### config.mk
export PLATFORM = ihp-sg13g2
export DESIGN_NAME = set_time_controller
export DESIGN_NICKNAME = d
export VERILOG_FILES = /design/src/rtl/set_time_controller.sv
export SDC_FILE = /design/constraint.sdc
export NUM_CORES = 1
export LEC_CHECK = 0
export BUFFER_PORTS_ARGS = -buffer_cell sg13g2_buf_2
export CAP_MARGIN = 20
export CORE_MARGIN = 35
export CORE_UTILIZATION = 61
export DETAILED_ROUTE_END_ITERATION = 8
export GPL_TIMING_DRIVEN = 0
export PLACE_DENSITY_LB_ADDON = 0.1
export SLEW_MARGIN = 20
export SYNTH_ARGS = -nofsm -noshare
export SYNTH_HDL_FRONTEND = slang
export SYNTH_SLANG_ARGS = --single-unit
### constraint.sdc
create_clock -name clk_i -period 3.2 [get_ports clk_i]
set_input_delay 0.32 -clock clk_i [delete_from_list [all_inputs] [get_ports clk_i]]
set_output_delay 0.32 -clock clk_i [all_outputs]
set_load 0.02 [all_outputs]
### src/rtl/set_time_controller.sv
// set_time_controller: turns debounced front-panel key levels into one-cycle
// load/increment/clear/write strobes for time-set and alarm-edit sessions.
module set_time_controller #(
  parameter int REPEAT_DLY  = 500,
  parameter int REPEAT_RATE = 100,
  parameter int TIMEOUT     = 30000
) (
  input  logic       clk_i,
  input  logic       clear_i,
  input  logic       key_set_i,
  input  logic       key_alm_i,
  input  logic [2:0] alm_sel_i,
  input  logic       key_h_i,
  input  logic       key_m_i,
  input  logic       key_d_i,
  input  logic       key_of_i,
  input  logic       key_ok_i,
  input  logic       key_esc_i,
  output logic       s0_o,
  output logic [2:0] sel_o,
  output logic       clear_st_o,
  output logic       ld_time_o,
  output logic       ld_day_o,
  output logic       ld_o_f_o,
  output logic       ld_id_o,
  output logic       ih_o,
  output logic       im_o,
  output logic       tof_o,
  output logic       en_st_o,
  output logic       wr_ct_o,
  output logic [6:0] we_o,
  output logic       busy_o
);
  // state | meaning
  // IDLE  | no session, waiting for a SET or ALM key edge
  // CLR   | clear the set-time datapath
  // LOAD  | load the source value into the datapath
  // EDIT  | edit keys, auto-repeat and idle timeout active
  // STORE | write edited value to running clock or alarm register
  // ABORT | discard the edit and clear the datapath
  typedef enum logic [2:0] {ST_IDLE, ST_CLR, ST_LOAD, ST_EDIT, ST_STORE, ST_ABORT} state_t;
  typedef enum logic [1:0] {REP_NONE, REP_H, REP_M} rep_t;

  localparam int DLY_E  = (REPEAT_DLY  < 1) ? 1 : REPEAT_DLY;
  localparam int RATE_E = (REPEAT_RATE < 1) ? 1 : REPEAT_RATE;
  localparam int TO_E   = (TIMEOUT     < 1) ? 1 : TIMEOUT;
  localparam int RW     = $clog2(((DLY_E > RATE_E) ? DLY_E : RATE_E) + 1);
  localparam int TW     = $clog2(TO_E + 1);
  localparam logic [RW-1:0] DLY_LD  = RW'(DLY_E - 1);
  localparam logic [RW-1:0] RATE_LD = RW'(RATE_E - 1);
  localparam logic [TW-1:0] TO_LD   = TW'(TO_E - 1);

  localparam int K_SET = 0, K_ALM = 1, K_H = 2, K_M = 3, K_D = 4, K_OF = 5, K_OK = 6, K_ESC = 7;
  localparam int S_IH = 0, S_IM = 1, S_ID = 2, S_TOF = 3;

  state_t          state_q, state_d;
  rep_t            rep_q, rep_now;
  logic [7:0]      keys_q, keys_now, edge_w;
  logic            alarm_q, alarm_d, s0_q, s0_d;
  logic [2:0]      sel_q, sel_d;
  logic [RW-1:0]   rpt_cnt_q, rpt_cnt_d;
  logic [TW-1:0]   to_cnt_q, to_cnt_d;
  logic [3:0]      stb_q, stb_d;
  logic            rep_fire, h_ev, m_ev;

  assign keys_now = {key_esc_i, key_ok_i, key_of_i, key_d_i, key_m_i, key_h_i, key_alm_i, key_set_i};
  assign edge_w   = keys_now & ~keys_q;

  always_ff @(posedge clk_i or posedge clear_i) begin
    if (clear_i) begin
      state_q   <= ST_IDLE;
      keys_q    <= '0;
      alarm_q   <= 1'b0;
      s0_q      <= 1'b0;
      sel_q     <= '0;
      rep_q     <= REP_NONE;
      rpt_cnt_q <= '0;
      to_cnt_q  <= '0;
      stb_q     <= '0;
    end else begin
      state_q   <= state_d;
      keys_q    <= keys_now;
      alarm_q   <= alarm_d;
      s0_q      <= s0_d;
      sel_q     <= sel_d;
      rep_q     <= rep_now;
      rpt_cnt_q <= rpt_cnt_d;
      to_cnt_q  <= to_cnt_d;
      stb_q     <= stb_d;
    end
  end

  // Only the highest-priority held key repeats; a change of that key restarts the delay.
  always_comb begin
    rep_now = REP_NONE;
    if (key_h_i)      rep_now = REP_H;
    else if (key_m_i) rep_now = REP_M;
  end

  assign rep_fire = (rep_now != REP_NONE) && (rep_now == rep_q) && (rpt_cnt_q == '0);
  assign h_ev     = edge_w[K_H] || (rep_fire && rep_now == REP_H);
  assign m_ev     = edge_w[K_M] || (rep_fire && rep_now == REP_M);

  always_comb begin
    rpt_cnt_d = DLY_LD;
    if (rep_now != REP_NONE && rep_now == rep_q) begin
      if (rpt_cnt_q == '0) rpt_cnt_d = RATE_LD;
      else                 rpt_cnt_d = rpt_cnt_q - RW'(1);
    end
  end

  always_comb begin
    state_d  = state_q;
    alarm_d  = alarm_q;
    s0_d     = s0_q;
    sel_d    = sel_q;
    to_cnt_d = to_cnt_q;
    stb_d    = '0;
    case (state_q)
      ST_IDLE: begin
        if (edge_w[K_SET]) begin
          alarm_d = 1'b0;
          s0_d    = 1'b1;
          sel_d   = '0;
          state_d = ST_CLR;
        end else if (edge_w[K_ALM] && alm_sel_i != 3'd7) begin
          alarm_d = 1'b1;
          s0_d    = 1'b0;
          sel_d   = alm_sel_i;
          state_d = ST_CLR;
        end
      end
      ST_CLR:  state_d = ST_LOAD;
      ST_LOAD: begin
        to_cnt_d = TO_LD;
        state_d  = ST_EDIT;
      end
      ST_EDIT: begin
        if (|edge_w)              to_cnt_d = TO_LD;
        else if (to_cnt_q != '0)  to_cnt_d = to_cnt_q - TW'(1);
        // A repeat pulse is not activity, so an expired timeout beats it.
        if (edge_w[K_ESC])                          state_d = ST_ABORT;
        else if (edge_w[K_OK])                      state_d = ST_STORE;
        else if (edge_w[K_D])                       stb_d[S_ID] = 1'b1;
        else if (edge_w[K_OF] && alarm_q)           stb_d[S_TOF] = 1'b1;
        else if (!(|edge_w) && to_cnt_q == '0)      state_d = ST_ABORT;
        else if (h_ev)                              stb_d[S_IH] = 1'b1;
        else if (m_ev)                              stb_d[S_IM] = 1'b1;
      end
      ST_STORE, ST_ABORT: begin
        state_d = ST_IDLE;
        alarm_d = 1'b0;
        s0_d    = 1'b0;
        sel_d   = '0;
      end
      default: state_d = ST_IDLE;
    endcase
  end

  assign s0_o       = s0_q;
  assign sel_o      = sel_q;
  assign busy_o     = (state_q != ST_IDLE);
  assign en_st_o    = (state_q == ST_CLR) || (state_q == ST_LOAD) ||
                      (state_q == ST_EDIT) || (state_q == ST_STORE);
  assign clear_st_o = (state_q == ST_CLR) || (state_q == ST_ABORT);
  assign ld_time_o  = (state_q == ST_LOAD);
  assign ld_day_o   = (state_q == ST_LOAD) && !alarm_q;
  assign ld_o_f_o   = (state_q == ST_LOAD) && alarm_q;
  assign wr_ct_o    = (state_q == ST_STORE) && !alarm_q;
  assign we_o       = ((state_q == ST_STORE) && alarm_q) ? (7'b000_0001 << sel_q) : 7'b0;
  assign ih_o       = stb_q[S_IH];
  assign im_o       = stb_q[S_IM];
  assign ld_id_o    = stb_q[S_ID];
  assign tof_o      = stb_q[S_TOF];

endmodule

### ihp-sg13g2_excerpts/config.mk
# Some lines of ihp-sg13g2/config.mk
# A value set with ?= is a default, which the design's own settings replace.
export DONT_USE_CELLS += \
sg13g2_lgcp_1 \
sg13g2_sighold \
sg13g2_slgcp_1 \
sg13g2_dfrbp_2
export IO_PLACER_V ?= Metal2
export IO_PLACER_H ?= Metal3
export CORE_MARGIN ?= 17.5
export PLACE_DENSITY ?= 0.65
export MIN_ROUTING_LAYER    ?= Metal2
export MAX_ROUTING_LAYER    ?= Metal5
### ihp-sg13g2_excerpts/tech.lef
# Some lines of ihp-sg13g2/lef/sg13g2_tech.lef
LAYER Metal1
  TYPE ROUTING ;
  DIRECTION HORIZONTAL ;
  PITCH 0.42 ;
  WIDTH 0.16 ;
END Metal1
LAYER Metal2
  TYPE ROUTING ;
  DIRECTION VERTICAL ;
  PITCH 0.48 ;
  WIDTH 0.20 ;
END Metal2
LAYER Metal3
  TYPE ROUTING ;
  DIRECTION HORIZONTAL ;
  PITCH 0.42 ;
  WIDTH 0.20 ;
END Metal3
LAYER Metal4
  TYPE ROUTING ;
  DIRECTION VERTICAL ;
  PITCH 0.48 ;
  WIDTH 0.20 ;
END Metal4
LAYER Metal5
  TYPE ROUTING ;
  DIRECTION HORIZONTAL ;
  PITCH 0.42 ;
  WIDTH 0.20 ;
END Metal5
# Some lines of ihp-sg13g2/lef/sg13g2_stdcell.lef
SITE CoreSite
  CLASS CORE ;
  SIZE 0.48 BY 3.78 ;
END CoreSite
### ihp-sg13g2_excerpts/setRC.tcl
# Some lines of ihp-sg13g2/setRC.tcl
# kohm/um and pF/um, for estimates until the routed wires are extracted.
set_layer_rc -layer Metal2 -resistance 2.53519E-03 -capacitance 1.69121E-04
set_layer_rc -layer Metal3 -resistance 1.54329E-03 -capacitance 1.82832E-04
set_layer_rc -layer Metal4 -resistance 6.31424E-04 -capacitance 1.66454E-04
set_layer_rc -layer Metal5 -resistance 6.84051E-04 -capacitance 8.57431E-05
set_wire_rc -signal -resistance 2.07259E-03 -capacitance 1.73072E-04
set_wire_rc -clock -resistance 2.48603E-03 -capacitance 1.44812E-04
### ihp-sg13g2_excerpts/cells.lib
/* An excerpt, not the whole library; the values are those that the flow read. Cells: for some kinds
   of gate, the type with the most instances after synthesis of run 1. Some cells of the worst setup
   path after synthesis of run 1 are included. Delay tables are given for some arcs of that path,
   cut to the rows and columns near its slews and loads. Further tables are examples, with their
   first few index points only. Other cells, attributes and tables are omitted. */
/* ihp-sg13g2/lib/sg13g2_stdcell_typ_1p20V_25C.lib */
library (sg13g2_stdcell_typ_1p20V_25C) {
  delay_model : table_lookup;
  capacitive_load_unit (1,pf);
  leakage_power_unit : "1pW";
  time_unit : "1ns";
  voltage_unit : "1V";
  nom_temperature : 25;
  nom_voltage : 1.2;
  operating_conditions (sg13g2_stdcell_typ_1p20V_25C) {
    process : 1;
    temperature : 25;
    voltage : 1.2;
  }
  lu_table_template (TIMING_DELAY_7x7ds1) {
    variable_1 : input_net_transition;
    variable_2 : total_output_net_capacitance;
  }
  power_lut_template (passive_POWER_7x1ds1) {
    variable_1 : input_transition_time;
  }
  cell (sg13g2_buf_1) {
    area : 7.2576;
    pin (X) {
      direction : "output";
      function : "A";
      max_capacitance : 0.3;
      timing () {
        related_pin : "A";
        timing_sense : positive_unate;
        timing_type : combinational;
        cell_rise (TIMING_DELAY_7x7ds1) {
          index_1 ("0.174, 0.3294");
          index_2 ("0.0234, 0.039");
          values ( \
            "0.170779, 0.214343", \
            "0.202704, 0.246186" \
          );
        }
      }
    }
    pin (A) {
      direction : "input";
      capacitance : 0.00226339;
    }
  }
  cell (sg13g2_dfrbpq_1) {
    area : 48.9888;
    cell_leakage_power : 510.516;
    pin (Q) {
      direction : "output";
      function : "IQ";
      max_capacitance : 0.3;
    }
    pin (CLK) {
      direction : "input";
      capacitance : 0.00276968;
      internal_power () {
        rise_power (passive_POWER_7x1ds1) {
          index_1 ("0.0186, 0.0966");
          values ( \
            "0.0110468, 0.0106605" \
          );
        }
      }
    }
    pin (D) {
      direction : "input";
      capacitance : 0.00141962;
    }
    pin (RESET_B) {
      direction : "input";
      capacitance : 0.00508666;
    }
    ff (IQ,IQN) {
      clear : "RESET_B'";
      clocked_on : "CLK";
      next_state : "D";
    }
  }
  cell (sg13g2_mux2_1) {
    area : 18.144;
    pin (X) {
      direction : "output";
      function : "(!S*A0)+(S*A1)";
      max_capacitance : 0.3;
      timing () {
        related_pin : "A1";
        timing_sense : positive_unate;
        timing_type : combinational;
        cell_fall (TIMING_DELAY_7x7ds1) {
          index_1 ("0.0186, 0.0966, 0.174, 0.3294");
          index_2 ("0.001, 0.0234, 0.039");
          values ( \
            "0.0969935, 0.171768, 0.209285", \
            "0.128675, 0.204437, 0.242149", \
            "0.152699, 0.230586, 0.268573", \
            "0.188545, 0.271794, 0.310339" \
          );
        }
      }
    }
    pin (A0) {
      direction : "input";
      capacitance : 0.00278055;
    }
    pin (A1) {
      direction : "input";
      capacitance : 0.00288461;
    }
    pin (S) {
      direction : "input";
      capacitance : 0.00505031;
    }
  }
  cell (sg13g2_nand2_1) {
    area : 7.2576;
    cell_leakage_power : 81.2456;
    pin (Y) {
      direction : "output";
      function : "!(A*B)";
      max_capacitance : 0.3;
    }
    pin (A) {
      direction : "input";
      capacitance : 0.00288593;
    }
    pin (B) {
      direction : "input";
      capacitance : 0.00297812;
    }
  }
  cell (sg13g2_nand4_1) {
    area : 10.8864;
    pin (Y) {
      direction : "output";
      function : "!(A*B*C*D)";
      max_capacitance : 0.3;
      timing () {
        related_pin : "C";
        timing_sense : negative_unate;
        timing_type : combinational;
        cell_fall (TIMING_DELAY_7x7ds1) {
          index_1 ("0.0966, 0.174, 0.3294");
          index_2 ("0.001, 0.0234");
          values ( \
            "0.10484, 0.287102", \
            "0.122763, 0.31317", \
            "0.149237, 0.359991" \
          );
        }
      }
    }
    pin (A) {
      direction : "input";
      capacitance : 0.00287103;
    }
    pin (B) {
      direction : "input";
      capacitance : 0.00301034;
    }
    pin (C) {
      direction : "input";
      capacitance : 0.00302907;
    }
    pin (D) {
      direction : "input";
      capacitance : 0.00299934;
    }
  }
  cell (sg13g2_nor2_1) {
    area : 7.2576;
    cell_leakage_power : 82.9235;
    pin (Y) {
      direction : "output";
      function : "!(A+B)";
      max_capacitance : 0.3;
    }
    pin (A) {
      direction : "input";
      capacitance : 0.00304068;
    }
    pin (B) {
      direction : "input";
      capacitance : 0.00291906;
    }
  }
  cell (sg13g2_nor2b_1) {
    area : 9.072;
    pin (Y) {
      direction : "output";
      function : "!(A+!B_N)";
      max_capacitance : 0.3;
      timing () {
        related_pin : "B_N";
        timing_sense : positive_unate;
        timing_type : combinational;
        cell_fall (TIMING_DELAY_7x7ds1) {
          index_1 ("0.0186, 0.0966");
          index_2 ("0.001, 0.0234");
          values ( \
            "0.0589287, 0.112919", \
            "0.0923238, 0.147495" \
          );
        }
      }
    }
    pin (A) {
      direction : "input";
      capacitance : 0.00292348;
    }
    pin (B_N) {
      direction : "input";
      capacitance : 0.00226593;
    }
  }
  cell (sg13g2_o21ai_1) {
    area : 9.072;
    cell_leakage_power : 126.64;
    pin (Y) {
      direction : "output";
      function : "!((A1+A2)*B1)";
      max_capacitance : 0.3;
    }
    pin (A1) {
      direction : "input";
      capacitance : 0.00337155;
    }
    pin (A2) {
      direction : "input";
      capacitance : 0.0033406;
    }
    pin (B1) {
      direction : "input";
      capacitance : 0.00320963;
    }
  }
  cell (sg13g2_or4_1) {
    area : 14.5152;
    pin (X) {
      direction : "output";
      function : "(A+B+C+D)";
      max_capacitance : 0.3;
      timing () {
        related_pin : "A";
        timing_sense : positive_unate;
        timing_type : combinational;
        cell_fall (TIMING_DELAY_7x7ds1) {
          index_1 ("0.0186, 0.0966");
          index_2 ("0.001, 0.0234");
          values ( \
            "0.186325, 0.273292", \
            "0.21251, 0.299456" \
          );
        }
      }
    }
    pin (A) {
      direction : "input";
      capacitance : 0.00258785;
    }
    pin (B) {
      direction : "input";
      capacitance : 0.00249715;
    }
    pin (C) {
      direction : "input";
      capacitance : 0.00246439;
    }
    pin (D) {
      direction : "input";
      capacitance : 0.00238229;
    }
  }
}
# Word-level counts from Yosys, hierarchy flattened
# Index checks and enable logic that the tools add are counted.
# classes
eq_ne	14
n_bitwise	2
add_sub_neg	2
multipliers	0
div	0
mux	37
order_cmp	0
n_shift	1
reduce_logical	32
# ops
op	n
15-bit two-way mux	2
15-bit one-hot mux with 2 select lines	1
3-bit two-way mux	9
9-bit two-way mux	2
15-bit logical NOT	1
15-bit nonzero test	1
15-bit by 1-bit subtractor with 15-bit output, second input constant	1
4-bit two-way mux	3
4-bit inequality test, second input constant	3
3-bit one-hot mux with 4 select lines	1
1-bit logical AND	11
1-bit two-way mux	10
2-bit two-way mux	5
9-bit logical NOT	1
3-bit inequality test, second input constant	3
9-bit by 1-bit subtractor with 9-bit output, second input constant	1
8-bit bitwise AND	1
8-bit NOT	1
8-bit OR reduction	1
7-bit two-way mux	1
1-bit by 3-bit << shifter with 7-bit output, first input constant	1
3-bit by 2-bit equality test with 1-bit output, second input constant	2
3-bit equality test, second input constant	2
1-bit logical OR	6
13 further kinds	18
# word_totals
regBits	46
out_inout_bits	22
rom_bits	0
latchBits	0
ramBits	0
memories	0
elab_cells	97

# Logic depth before layout (Yosys ltp)
# Gate-level depths: netlist of run 1.
# logic_depth
ltp_word	15
mapped_depth	7
ltp_nobuf	5

# Least setup slack after synthesis of run 1
# Ideal clock, no wire load.
# synth_timing
path_type	input to register
start	input port key_of_i
end	register to_cnt_q[3]
slack_ps	1818
t_required_ps	3078
setup_ps	122
t_arrival_ps	1260
stages	6
cell_sequence	nor2b_1 -> or4_1 -> nor3_2 -> buf_1 -> nand4_1 -> mux2_1
# synth_between
elab_chain_cells	4
word_cells_on_any_way	6
cone_classes	1 x eq/ne; 2 x mux; 1 x bitwise; 2 x reduce/logical
# synth_rtl
element	line	text
from (decl)	16	input logic key_of_i,
8-bit bitwise AND *	67	assign edge_w = keys_now & ~keys_q;
8-bit OR reduction *	139	if (|edge_w) to_cnt_d = TO_LD;
15-bit two-way mux or 3-bit inequality test (tied branches)	--	
15-bit one-hot mux with 2 select lines or 2-bit AND reduction (tied branches)	--	
to (signal assigned)	88	to_cnt_q <= to_cnt_d;
to (decl)	62	logic [TW-1:0] to_cnt_q, to_cnt_d;
# Mark *: on every way between the ends. The rest lies on a longest branch, timed or not.
# A chain may end at the register's enable or synchronous reset.

# Final worst setup path of run 1
# layout_timing
start	register state_q[1]
end	register to_cnt_q[7]
# layout_between
elab_chain_cells	3
word_cells_on_any_way	6
cone_classes	3 x eq/ne; 1 x mux; 2 x reduce/logical
# layout_rtl
element	line	text
from (decl)	56	state_t state_q, state_d;
from (signal assigned)	81	state_q <= state_d;
3-bit by 2-bit equality test with 1-bit output	119	case (state_q)
3-bit inequality test (no line) or 2-bit nonzero test (tied branches)	--	
2-bit AND reduction (no line)	--	
# Several ways; a longest one is shown, not always the timed one.

# Use of the excerpt's cells after synthesis of run 1
# synth_cells_by_type
cell_type	n	total_area_um2
dfrbpq_1	45	2204.5
nand2_1	23	166.9
o21ai_1	19	172.4
nor2_1	19	137.9
nor2b_1	13	117.9
nand4_1	11	119.8
or4_1	4	58.1
mux2_1	3	54.4
buf_1	3	21.8
types not in the excerpt (25)	110	1163.0
all cells	250	4216.6

# Slew, load and delay along the worst setup path after synthesis of run 1
# Ideal clock, no wire load.
# synth_path_start
path_type	input to register
port_arrival_ns	0.3200
# synth_arcs
cell_type	arc	edge_in_out	input_transition_ns	fanout	load_cap_pF	arc_delay_ns	t_out_ns
nor2b_1	B_N -> Y	fall -> fall	0.0000	2	0.0054	0.0616	0.3816
or4_1	A -> X	fall -> fall	0.0305	3	0.0146	0.2433	0.6249
nor3_2	B -> Y	fall -> rise	0.0792	8	0.0220	0.1792	0.8041
buf_1	A -> X	rise -> rise	0.1821	10	0.0313	0.1945	0.9986
nand4_1	C -> Y	rise -> fall	0.1364	1	0.0028	0.1294	1.1279
mux2_1	A1 -> X	fall -> fall	0.1030	1	0.0014	0.1321	1.2601
# synth_path_end
t_arrival_ns	1.2601
t_required_ns	3.0776
slack_ns	1.8175

==> results.cfg, run 1 <==
[status]
status = complete, no violations

[sta]
tightest_slew_ns = 0.461
fin_crit_sh_pct = 68.6
period_needed_ns = 2.19
relSlewSlack_pct = 81.6
slew_viol_final = 0
finalSetupViolations = 0
hold_violations = 0
finalSetupTns_ns = 0
rsz0062_at_grt = no
fin_skew_ns = 0.00582
max_freq_mhz = 456
drv_fanout = 0

[critical_path]
critical-path-top-delay-family = simple AND/OR/NAND/NOR gates
cp_common_cell = buf_1
cp_slowest_stage_delay_ns = 0.38
path_max_fanout = 8
required_ns = 3.30
crit_arrival_ns = 2.29
slowest_stage = nor4_2
critPathBufInv = 5
critPathKind = flip-flop to flip-flop
critical_path.endpoint_type = flip-flop
r2r_slack_ns = 1.01
path_cells = buf_8 -> buf_1 -> nor2b_2 -> buf_1 -> nand4_1 -> nor4_2 -> buf_8 -> buf_1 -> nand3_1 -> o21ai_1
start_kind = flip-flop

[pwr]
switchingPower_mw = 0.392
ir_drop_mv = 3.31
p_int_mw = 1.06
swShare_pct = 27.0
p_seq_share_pct = 58.1
pwr_density_cell_nw_per_um2 = 303
clkPwrFrac_pct = 15.9
combPwrFrac_pct = 26.0
p_leak_nw = 136

[floorplanning]
nWellTaps = 0
num_rows = 21
initial_utilization_pct = 64.0
die_w_um = 153
core_sq_um = 6590
die_y_um = 153
die_area_sq_um = 23500
num_io_pins = 35

[logic_synthesis]
synth_warnings = 1
syn-num-nets = 263
synth_area_leaders = dfrbpq_1 52%, o21ai_1 4.1%, nand2_1 4.0%
postSynthAreaPerCell_sq_um = 16.9
ys.flop_type = dfrbpq_1
synth-seq-cells = 45
ys_seq_area_share_pct = 52.3
synthCells = 250
yosysTopAreaCell = dfrbpq_1
synth_top_area_share_pct = 52.3
synth_area_sq_um = 4220
synth.distinct_cells = 34

[clocking]
htree_levels = 3
postCtsSetupBuffers = 0
cts_resized = 0
clk_latency_ns = 0.23
cts_tree = built
ctsHoldBuffers = 0
clock_sinks = 45
cts_root_buffer = buf_4
cts_buffers = 9
clock_path_buffers = 2
clk_pin_slew_ns = 0.05

[cells_and_area]
antenna_cells = 0
design_area_sq_um = 4780
syn2layout_area_growth_pct = 13.4
drive_gt1_share_pct = 17.4
layout.nets = 323

[placement]
port_buffers = 34
placed_area_sq_um = 4630
finalWeightedCongestion = 0.495
hpwl_mm = 6.41

[global_route]
grt_overflow = 0
antenna_found_initial = 0
grt_use_total_pct = 4.66
grt_max_degree = 9
grt_pass1_vias = 2013
grt_first_pass_wirelength_mm = 12.5

[detailed_routing]
routedWlPerCell_um = 26.2
drt_iter0_drc = 137
ant_nets = 0
drc = 0
viasPerCell = 6.43
wirelength_mm = 8.14
first_pass_iters = 4
num_vias = 2001

[hold_path]
worst_hold_path_type = primary input to flip-flop

[flow_run]
maxCapViolations = 0
## routing by layer
layer	routed length, um	up-vias	part of all wire [%]	track usage [%]
Metal1	-	1039	-	-
Metal2	4160	925	51	11.1
Metal3	3830	37	47	7.87
Metal4	154	0	1.9	0
Metal5	0	-	0	0
## stage by stage
step	hold slack (ns)	utilization [%]	instances	power, mW	worst slack (ns)
floorplan	0.271	-	250	1.09	1.82
global placement	0.287	68.6	284	1.21	1.51
detailed placement	0.287	70.3	299	1.23	1.04
CTS	0.168	72.5	311	1.46	1.01
global route	0.152	72.5	311	1.51	0.850
finish	0.177	72.5	311	1.45	1.01
## placed cells by master, fill, tap and decap left out, drive strengths merged
cell type / count
mux2: 3
and4: 3
and2: 7
nand3b: 3
a21o: 7
nand2: 24
buf: 67
a221oi: 10
or2: 1
a22oi: 2
nand2b: 12
and3: 4
nor2b: 14
nor3: 14
or3: 2
nand3: 6
dfrbpq: 45
nand4: 11
or4: 4
nor2: 19
nor4: 5
a21oi: 5
inv: 20
xor2: 2
o21ai: 19
xnor2: 2
## synthesized netlist by cell type, types with 4 or more instances
cell type  count
and2_1         7
dfrbpq_1      45
nor2_1        19
a221oi_1      10
o21ai_1       19
nor2b_1       13
nor3_1        13
nand2b_1      12
inv_1         17
nand3_1        6
nor4_1         4
nand4_1       11
and3_1         4
nand2_1       23
or4_1          4
a21oi_1        4
a21o_1         7
## power by group through the flow
stage	sequential (mW)	clock (mW)	combinational [mW]
floorplan	0.859	0	0.228
global placement	0.852	0	0.355
detailed placement	0.852	0	0.378
CTS	0.843	0.234	0.380
global route	0.846	0.254	0.412
finish	0.844	0.230	0.377
## sequential cells by signal (all words and copies together), names as in the netlist
register and count:
state_q 3, stb_q 4, rpt_cnt_q 9, alarm_q 1, to_cnt_q 15, rep_q 1, s0_o 1, keys_q 8
sel_o 3
## area by class of cell
type / count / area [sq um]
Timing Repair Buffer: 49 / 417
Clock buffer: 9 / 131
Buffer: 9 / 111
Inverter: 17 / 92.5
Fill cell: 314 / 1810
Sequential cell: 45 / 2200
Clock inverter: 3 / 16.3
Multi-Input combinational cell: 179 / 1810
## cells by family (layout without fill, tap and decap cells)
| family | count (synthesis) | in the layout | share of synthesized area [%] |
|---|---|---|---|
| compound gates | 43 | 43 | 11.4 |
| simple gates | 129 | 129 | 28.9 |
| buf+inv | 26 | 87 | 4.82 |
| xor+xnor | 4 | 4 | 1.38 |
| flops | 45 | 45 | 52.3 |
| mux | 3 | 3 | 1.29 |
## worst paths after layout
| check | start | endpoint | cells past startpoint |
|---|---|---|---|
| max in group asynchronous | clear_i | to_cnt_q[11] | 4 |
| setup reg to reg | state_q[1] | to_cnt_q[7] | 10 |
| min in group asynchronous | clear_i | state_q[0] | 3 |
| hold / removal | key_of_i | keys_q[5] | 1 |
| setup / recovery | state_q[1] | to_cnt_q[7] | 10 |
| hold reg to reg | to_cnt_q[14] | to_cnt_q[14] | 2 |
Power figures use the tool's default switching activity.
==> run 2, diff against run 1 <==
--- a/config.mk
+++ b/config.mk
@@ -5,10 +5,12 @@
 export SDC_FILE = /design/constraint.sdc
 export NUM_CORES = 1
 export LEC_CHECK = 0
+export ABC_AREA = 1
 export BUFFER_PORTS_ARGS = -buffer_cell sg13g2_buf_2
 export CAP_MARGIN = 20
+export CORE_ASPECT_RATIO = 0.5
 export CORE_MARGIN = 35
-export CORE_UTILIZATION = 61
+export CORE_UTILIZATION = 51
 export DETAILED_ROUTE_END_ITERATION = 8
 export GPL_TIMING_DRIVEN = 0
 export PLACE_DENSITY_LB_ADDON = 0.1
==> constraint.sdc (replaced) <==
create_clock -name clk_i -period 1.9 [get_ports clk_i]
set_input_delay 0.19 -clock clk_i [delete_from_list [all_inputs] [get_ports clk_i]]
set_output_delay 0.19 -clock clk_i [all_outputs]
set_load 0.02 [all_outputs]
==> run 2 against run 1 <==
  * First-iteration DRC count shrank 22%
  * Setup slack lost 0.83 ns
  * Hold slack got worse by 0.12 ns
  * Count of clock-buffer cells in the layout did not move
  * Synthesized area decreased by 3.4%
  * Critical endpoint is now to_cnt_q[2]
  * Largest power group unchanged
==> results.cfg, run 2 <==
[logic_synthesis]
synth-seq-cells = 45
synth_compound_area_share_pct = 6.19
yosysTopAreaCell = dfrbpq_1
synth_warnings = 1
synth_top_area_share_pct = 54.1
synth_comb_area_leader = simple AND/OR/NAND/NOR gates
synthMuxAreaShare_pct = 0
ys_seq_area_share_pct = 54.1
yosysMostFrequentCell = nand2_1
ys.flop_type = dfrbpq_1
synth.distinct_cells = 21
synth-simple-area-share_pct = 31.8
yosys.area_share.xor_xnor_pct = 0.356
synthCells = 283
syn-num-nets = 296
synth_area_sq_um = 4080
postSynthAreaPerCell_sq_um = 14.4
synth_commonest_cells = 62 x nand2_1, 51 x inv_1, 45 x dfrbpq_1
synth_area_leaders = dfrbpq_1 54%, nand2_1 11%, nand3_1 7.6%

[detailed_routing]
wirelength_mm = 8.11
routedWlPerCell_um = 23.0
ant_nets = 0
drt_iter0_drc = 107
first_pass_iters = 4
viasPerCell = 5.79
num_vias = 2037
drc = 0

[pwr]
ir_drop_mv = 10.8
fin_total_pwr_mw = 2.86
p_leak_nw = 176
pwr_density_cell_nw_per_um2 = 609

[placement]
placed_area_sq_um = 4470
hpwl_mm = 6.30
port_buffers = 34
finalWeightedCongestion = 0.529

[critical_path]
start_kind = flip-flop
path_max_fanout = 8
crit_arrival_ns = 1.84
required_ns = 2.01
critical_path.endpoint_type = flip-flop
critPathKind = flip-flop to flip-flop
r2r_slack_ns = 0.18

[sta]
fin_crit_sh_pct = 90.6
fin_skew_ns = 0.00706
period_needed_ns = 1.72
max_freq_mhz = 581
slew_viol_final = 0
drv_fanout = 0
hold_violations = 0
fin_hold_ws_ns = 0.0553
relSlewSlack_pct = 82.1
tightest_slew_ns = 0.450
finalSetupViolations = 0
rsz0062_at_grt = no

[flow_run]
maxCapViolations = 0

[floorplanning]
die_area_sq_um = 26200
core_sq_um = 7160
die_y_um = 133
initial_utilization_pct = 56.9
num_io_pins = 35
die_w_um = 196
nWellTaps = 0
num_rows = 15

[cells_and_area]
drive_gt1_share_pct = 14.8
top_register = to_cnt_q
syn2layout_area_growth_pct = 15.4
layout.nets = 364
largest_register_ff_count = 15
final_cell_mix = 62 x nand2_1, 54 x inv_1, 45 x dfrbpq_1, 37 x buf_2, 34 x nand3_1
postLayoutCoreUtil_pct = 65.7
reg_top3 = to_cnt_q (15), rpt_cnt_q (9), keys_q (8)
antenna_cells = 0
design_area_sq_um = 4700
final_common_cell = nand2_1

[clocking]
clock_sinks = 45
cts_root_buffer = buf_4
htree_levels = 3
clock_path_buffers = 2
clk_pin_slew_ns = 0.05
cts_tree = built
clk_latency_ns = 0.23
cts_buffers = 9

[global_route]
grt_overflow = 0
grt_pass1_vias = 2011
grt_first_pass_wirelength_mm = 12.4
grt_use_total_pct = 4.08
grt_max_degree = 9
antenna_found_initial = 0

[status]
status = complete, no violations

[hold_path]
worst_hold_path_type = primary input to flip-flop
==> run 2: kinds of logic after synthesis <==
logic type / after synthesis
AND/OR/NAND/NOR: 156
XOR/XNOR: 1
buffers and inverters: 54
AO/OA/AOI/OAI: 27
flip-flops: 45
==> run 2: critical path: stages (launching register included) <==
cell and delay (ns):
dfrbpq_1 0.21, nor2_2 0.08, nand4_1 0.16, nor3_2 0.14, nand4_1 0.17, nor3_2 0.15, nand4_1 0.18, nand2_2 0.10
nand2_2 0.10, buf_4 0.11, buf_2 0.12, nand2_1 0.05, nand2_1 0.04
==> run 2: layout make-up <==
class                   count  area (sq um)
fillers                   377          2460
flip-flops and latches     45          2200
multi-input cells         184          1560
repair buffers             57           479
inverters                  51           278
clock buffers               9           131
plain buffers               3          30.8
clock inverters             3          16.3
==> run 2: what timing repair did <==
action	4_1_cts	5_1_grt
resized for setup	0	2
pin swaps	5	3
hold buffers	0	0
gates cloned	0	0
setup buffers	4	7
setup endpoints to repair	11	10
==> run 2: metal layers <==
metal,routed length (um),global-route usage (%),share of wire [%],vias to the layer above
Metal5,0,0,0,-
Metal4,171,0,2.1,0
Metal3,3690,7.19,46,31
Metal2,4240,9.35,52,927
Metal1,-,-,-,1079
==> run 2: stage by stage <==
step | setup slack (ns) | instances | TNS [ns]
floorplan | 0.353 | 283 | 0
global placement | 0.00572 | 317 | 0
detailed placement | -0.147 | 329 | -1.24
CTS | 0.00190 | 345 | 0
global route | 0.0191 | 352 | 0
finish | 0.178 | 352 | 0
==> run 2: power by group <==
group / switching [mW] / total [mW] / internal [mW]
Sequential: 0.105 / 1.63 / 1.52
Combinational: 0.533 / 0.849 / 0.316
Clock: 0.208 / 0.387 / 0.179
==> run 2: worst paths after layout <==
kind / from / endpoint / cells after the start
setup / recovery: to_cnt_q[0] / to_cnt_q[2] / 12
min in group asynchronous: clear_i / to_cnt_q[4] / 3
setup reg to reg: to_cnt_q[0] / to_cnt_q[2] / 12
hold / removal: key_alm_i / keys_q[1] / 1
hold reg to reg: rpt_cnt_q[0] / rpt_cnt_q[0] / 1
max in group asynchronous: clear_i / state_q[2] / 4
==> run 3, diff against run 2 <==
--- a/config.mk
+++ b/config.mk
@@ -10,10 +10,11 @@
 export CAP_MARGIN = 20
 export CORE_ASPECT_RATIO = 0.5
 export CORE_MARGIN = 35
-export CORE_UTILIZATION = 51
+export CORE_UTILIZATION = 35
 export DETAILED_ROUTE_END_ITERATION = 8
 export GPL_TIMING_DRIVEN = 0
 export PLACE_DENSITY_LB_ADDON = 0.1
+export SETUP_SLACK_MARGIN = 0.2
 export SLEW_MARGIN = 20
 export SYNTH_ARGS = -nofsm -noshare
 export SYNTH_HDL_FRONTEND = slang
==> constraint.sdc (replaced) <==
create_clock -name clk_i -period 1.92 [get_ports clk_i]
set_input_delay 0.192 -clock clk_i [delete_from_list [all_inputs] [get_ports clk_i]]
set_output_delay 0.192 -clock clk_i [all_outputs]
set_load 0.02 [all_outputs]
==> run 3 against run 2 <==
  * Cell count is the same
  * Sequential share of layout area shrank 1.5 points
  * Clock skew shrank 0.0031 ns
  * Die area grew 24%
  * Register-to-register slack gained 0.17 ns
  * Combinational power grew 11%
  * Global-route usage shrank 0.61 points
  * Routed wire length grew 3.2%
  * Total power grew 10%
  * Critical endpoint is now to_cnt_q[10]
  * Largest power group unchanged
  * Highest routed layer unchanged
==> results.cfg, run 3 (synthesis results as in run 2) <==
[status]
status = complete, no violations

[placement]
placed_area_sq_um = 4460
place_ws_ns = -0.174
port_buffers = 34
finalWeightedCongestion = 0.515
placed_cells = 328
hpwl_mm = 6.41

[cells_and_area]
nFillCells = 675
layout.nets = 364
reg_top3 = to_cnt_q (15), rpt_cnt_q (9), keys_q (8)
stdcell_count = 352
final_common_cell = nand2_1
drive_gt1_share_pct = 16.2
largest_register_ff_count = 15
final_cell_mix = 62 x nand2_1, 54 x inv_1, 43 x dfrbpq_1, 35 x buf_2, 34 x nand3_1
design_area_sq_um = 4860
antenna_cells = 0
top_register = to_cnt_q
syn2layout_area_growth_pct = 19.4

[clocking]
clk_pin_slew_ns = 0.03
clock_sinks = 45
cts_tree = built
cts_root_buffer = buf_8
clk_latency_ns = 0.18
htree_levels = 3
cts_buffers = 9
clock_path_buffers = 2
ctsHoldBuffers = 0

[floorplanning]
die_w_um = 223
core_sq_um = 10900
num_rows = 19
initial_utilization_pct = 37.3
die_y_um = 146
nWellTaps = 0
die_area_sq_um = 32600
num_io_pins = 35

[sta]
max_freq_mhz = 637
slew_viol_final = 0
period_needed_ns = 1.57
tightest_slew_ns = 0.264
relSlewSlack_pct = 89.5
rsz0062_at_grt = yes
drv_fanout = 0
layout_setup_ws_ns = 0.349
hold_violations = 0
fin_hold_ws_ns = 0.108
fin_crit_sh_pct = 81.8
fin_skew_ns = 0.00391
finalSetupViolations = 0

[critical_path]
timing.rr.end = to_cnt_q[10]
path_cells = inv_1 -> nor2_1 -> inv_1 -> nor2_1 -> inv_1 -> nor2_2 -> buf_2 -> inv_1 -> a21oi_1 -> nand2_1 -> nand2_1 -> nand2_1
slowest_stage = dfrbpq_1
ff2ff_path_depth = 12
r2r-start = state_q[0]
required_ns = 1.98
critical_path.endpoint_type = flip-flop
crit_arrival_ns = 1.63
critPathKind = flip-flop to flip-flop
cp_common_cell = inv_1
cp_slowest_stage_delay_ns = 0.21
r2r_slack_ns = 0.35
path_max_fanout = 8
start_kind = flip-flop

[flow_run]
maxCapViolations = 0

[pwr]
ir_drop_mv = 2.23
swShare_pct = 28.5
p_int_mw = 2.26
fin_total_pwr_mw = 3.16
clkPwrFrac_pct = 19.0
switchingPower_mw = 0.901
pwr_density_cell_nw_per_um2 = 649
combPwrFrac_pct = 29.8
p_seq_share_pct = 51.1
p_leak_nw = 401

[global_route]
grt_first_pass_wirelength_mm = 12.8
top_usage_layer = Metal2
grt_max_degree = 9
grt_overflow = 0
grt_use_total_pct = 3.47
gr-usage-metal4_pct = 0
grt_use_metal3_pct = 5.47
antenna_found_initial = 0
grt_pass1_vias = 1988
grtUsagemetal2_pct = 8.71

[detailed_routing]
routedWlPerCell_um = 23.8
num_vias = 2000
first_pass_iters = 4
drc = 0
wirelength_mm = 8.37
drt_iter0_drc = 72
ant_nets = 0
viasPerCell = 5.68

[hold_path]
min_path_cells = 1
holdPathEnd = keys_q[0]
worst_hold_path_type = primary input to flip-flop
hold_start = key_set_i
-- run 3: cell count changes in the layout (fill, tap and decap cells not counted), moves of 2 or more --
| cell | before | now |
|---|---|---|
| buf_8 | 0 | 11 |
| buf_4 | 10 | 1 |
| dfrbpq_2 | 0 | 2 |
| dfrbpq_1 | 45 | 43 |
| buf_2 | 37 | 35 |
-- run 3: how the worst max path moves through the flow --
stage | from | endpoint | slack, ns | depth (start not counted)
2_1_floorplan | to_cnt_q[0] | to_cnt_q[5] | 0.37 | 11
3_3_place_gp | to_cnt_q[0] | to_cnt_q[5] | -0.03 | 11
3_5_place_dp | to_cnt_q[0] | to_cnt_q[5] | -0.17 | 12
4_1_cts | to_cnt_q[0] | to_cnt_q[4] | 0.23 | 11
5_1_grt | state_q[0] | to_cnt_q[10] | 0.19 | 12
6_report | state_q[0] | to_cnt_q[10] | 0.35 | 12
-- run 3: layout make-up --
type                       count  area (sq um)  area share (%)
sequential                    45          2210            45.4
multi-input combinational    184          1570            32.3
timing repair buffer          57           523            10.7
inverter                      51           278            5.71
clock buffer                   9           212            4.36
buffer                         3          54.4            1.12
clock inverter                 3          16.3           0.336
-- run 3: per-stage QoR --
step	utilization, %	TNS [ns]
global route	44.5	0
detailed placement	40.8	-1.45
CTS	43.5	0
finish	44.5	0
floorplan	-	0
global placement	40.1	-0.217
-- run 3: critical path: cells and delay by family, from the launching register on --
kind	cells	cell delay (ns)
buffers and inverters	5	0.58
AND/OR/NAND/NOR	6	0.59
flip-flops	1	0.21
AO/OA/AOI/OAI	1	0.09
-- run 3: layer usage --
layer | vias up | wire length, um
Metal1 | 1085 | -
Metal2 | 886 | 4690
Metal3 | 29 | 3580
Metal4 | 0 | 97
Metal5 | - | 0
-- run 3: timing repair --
item	CTS	global route
gates resized for setup	2	11
cloned	0	0
endpoints found under the setup margin	17	16
pin swaps	4	5
setup buffers	8	4
-- run 3: power by group through the flow --
stage               Clock [mW]  Sequential (mW)  Combinational [mW]
floorplan                    0             1.62               0.518
CTS                      0.622             1.61               0.839
finish                   0.601             1.61               0.941
detailed placement           0             1.62               0.810
global placement             0             1.62               0.772
global route             0.650             1.63                1.06
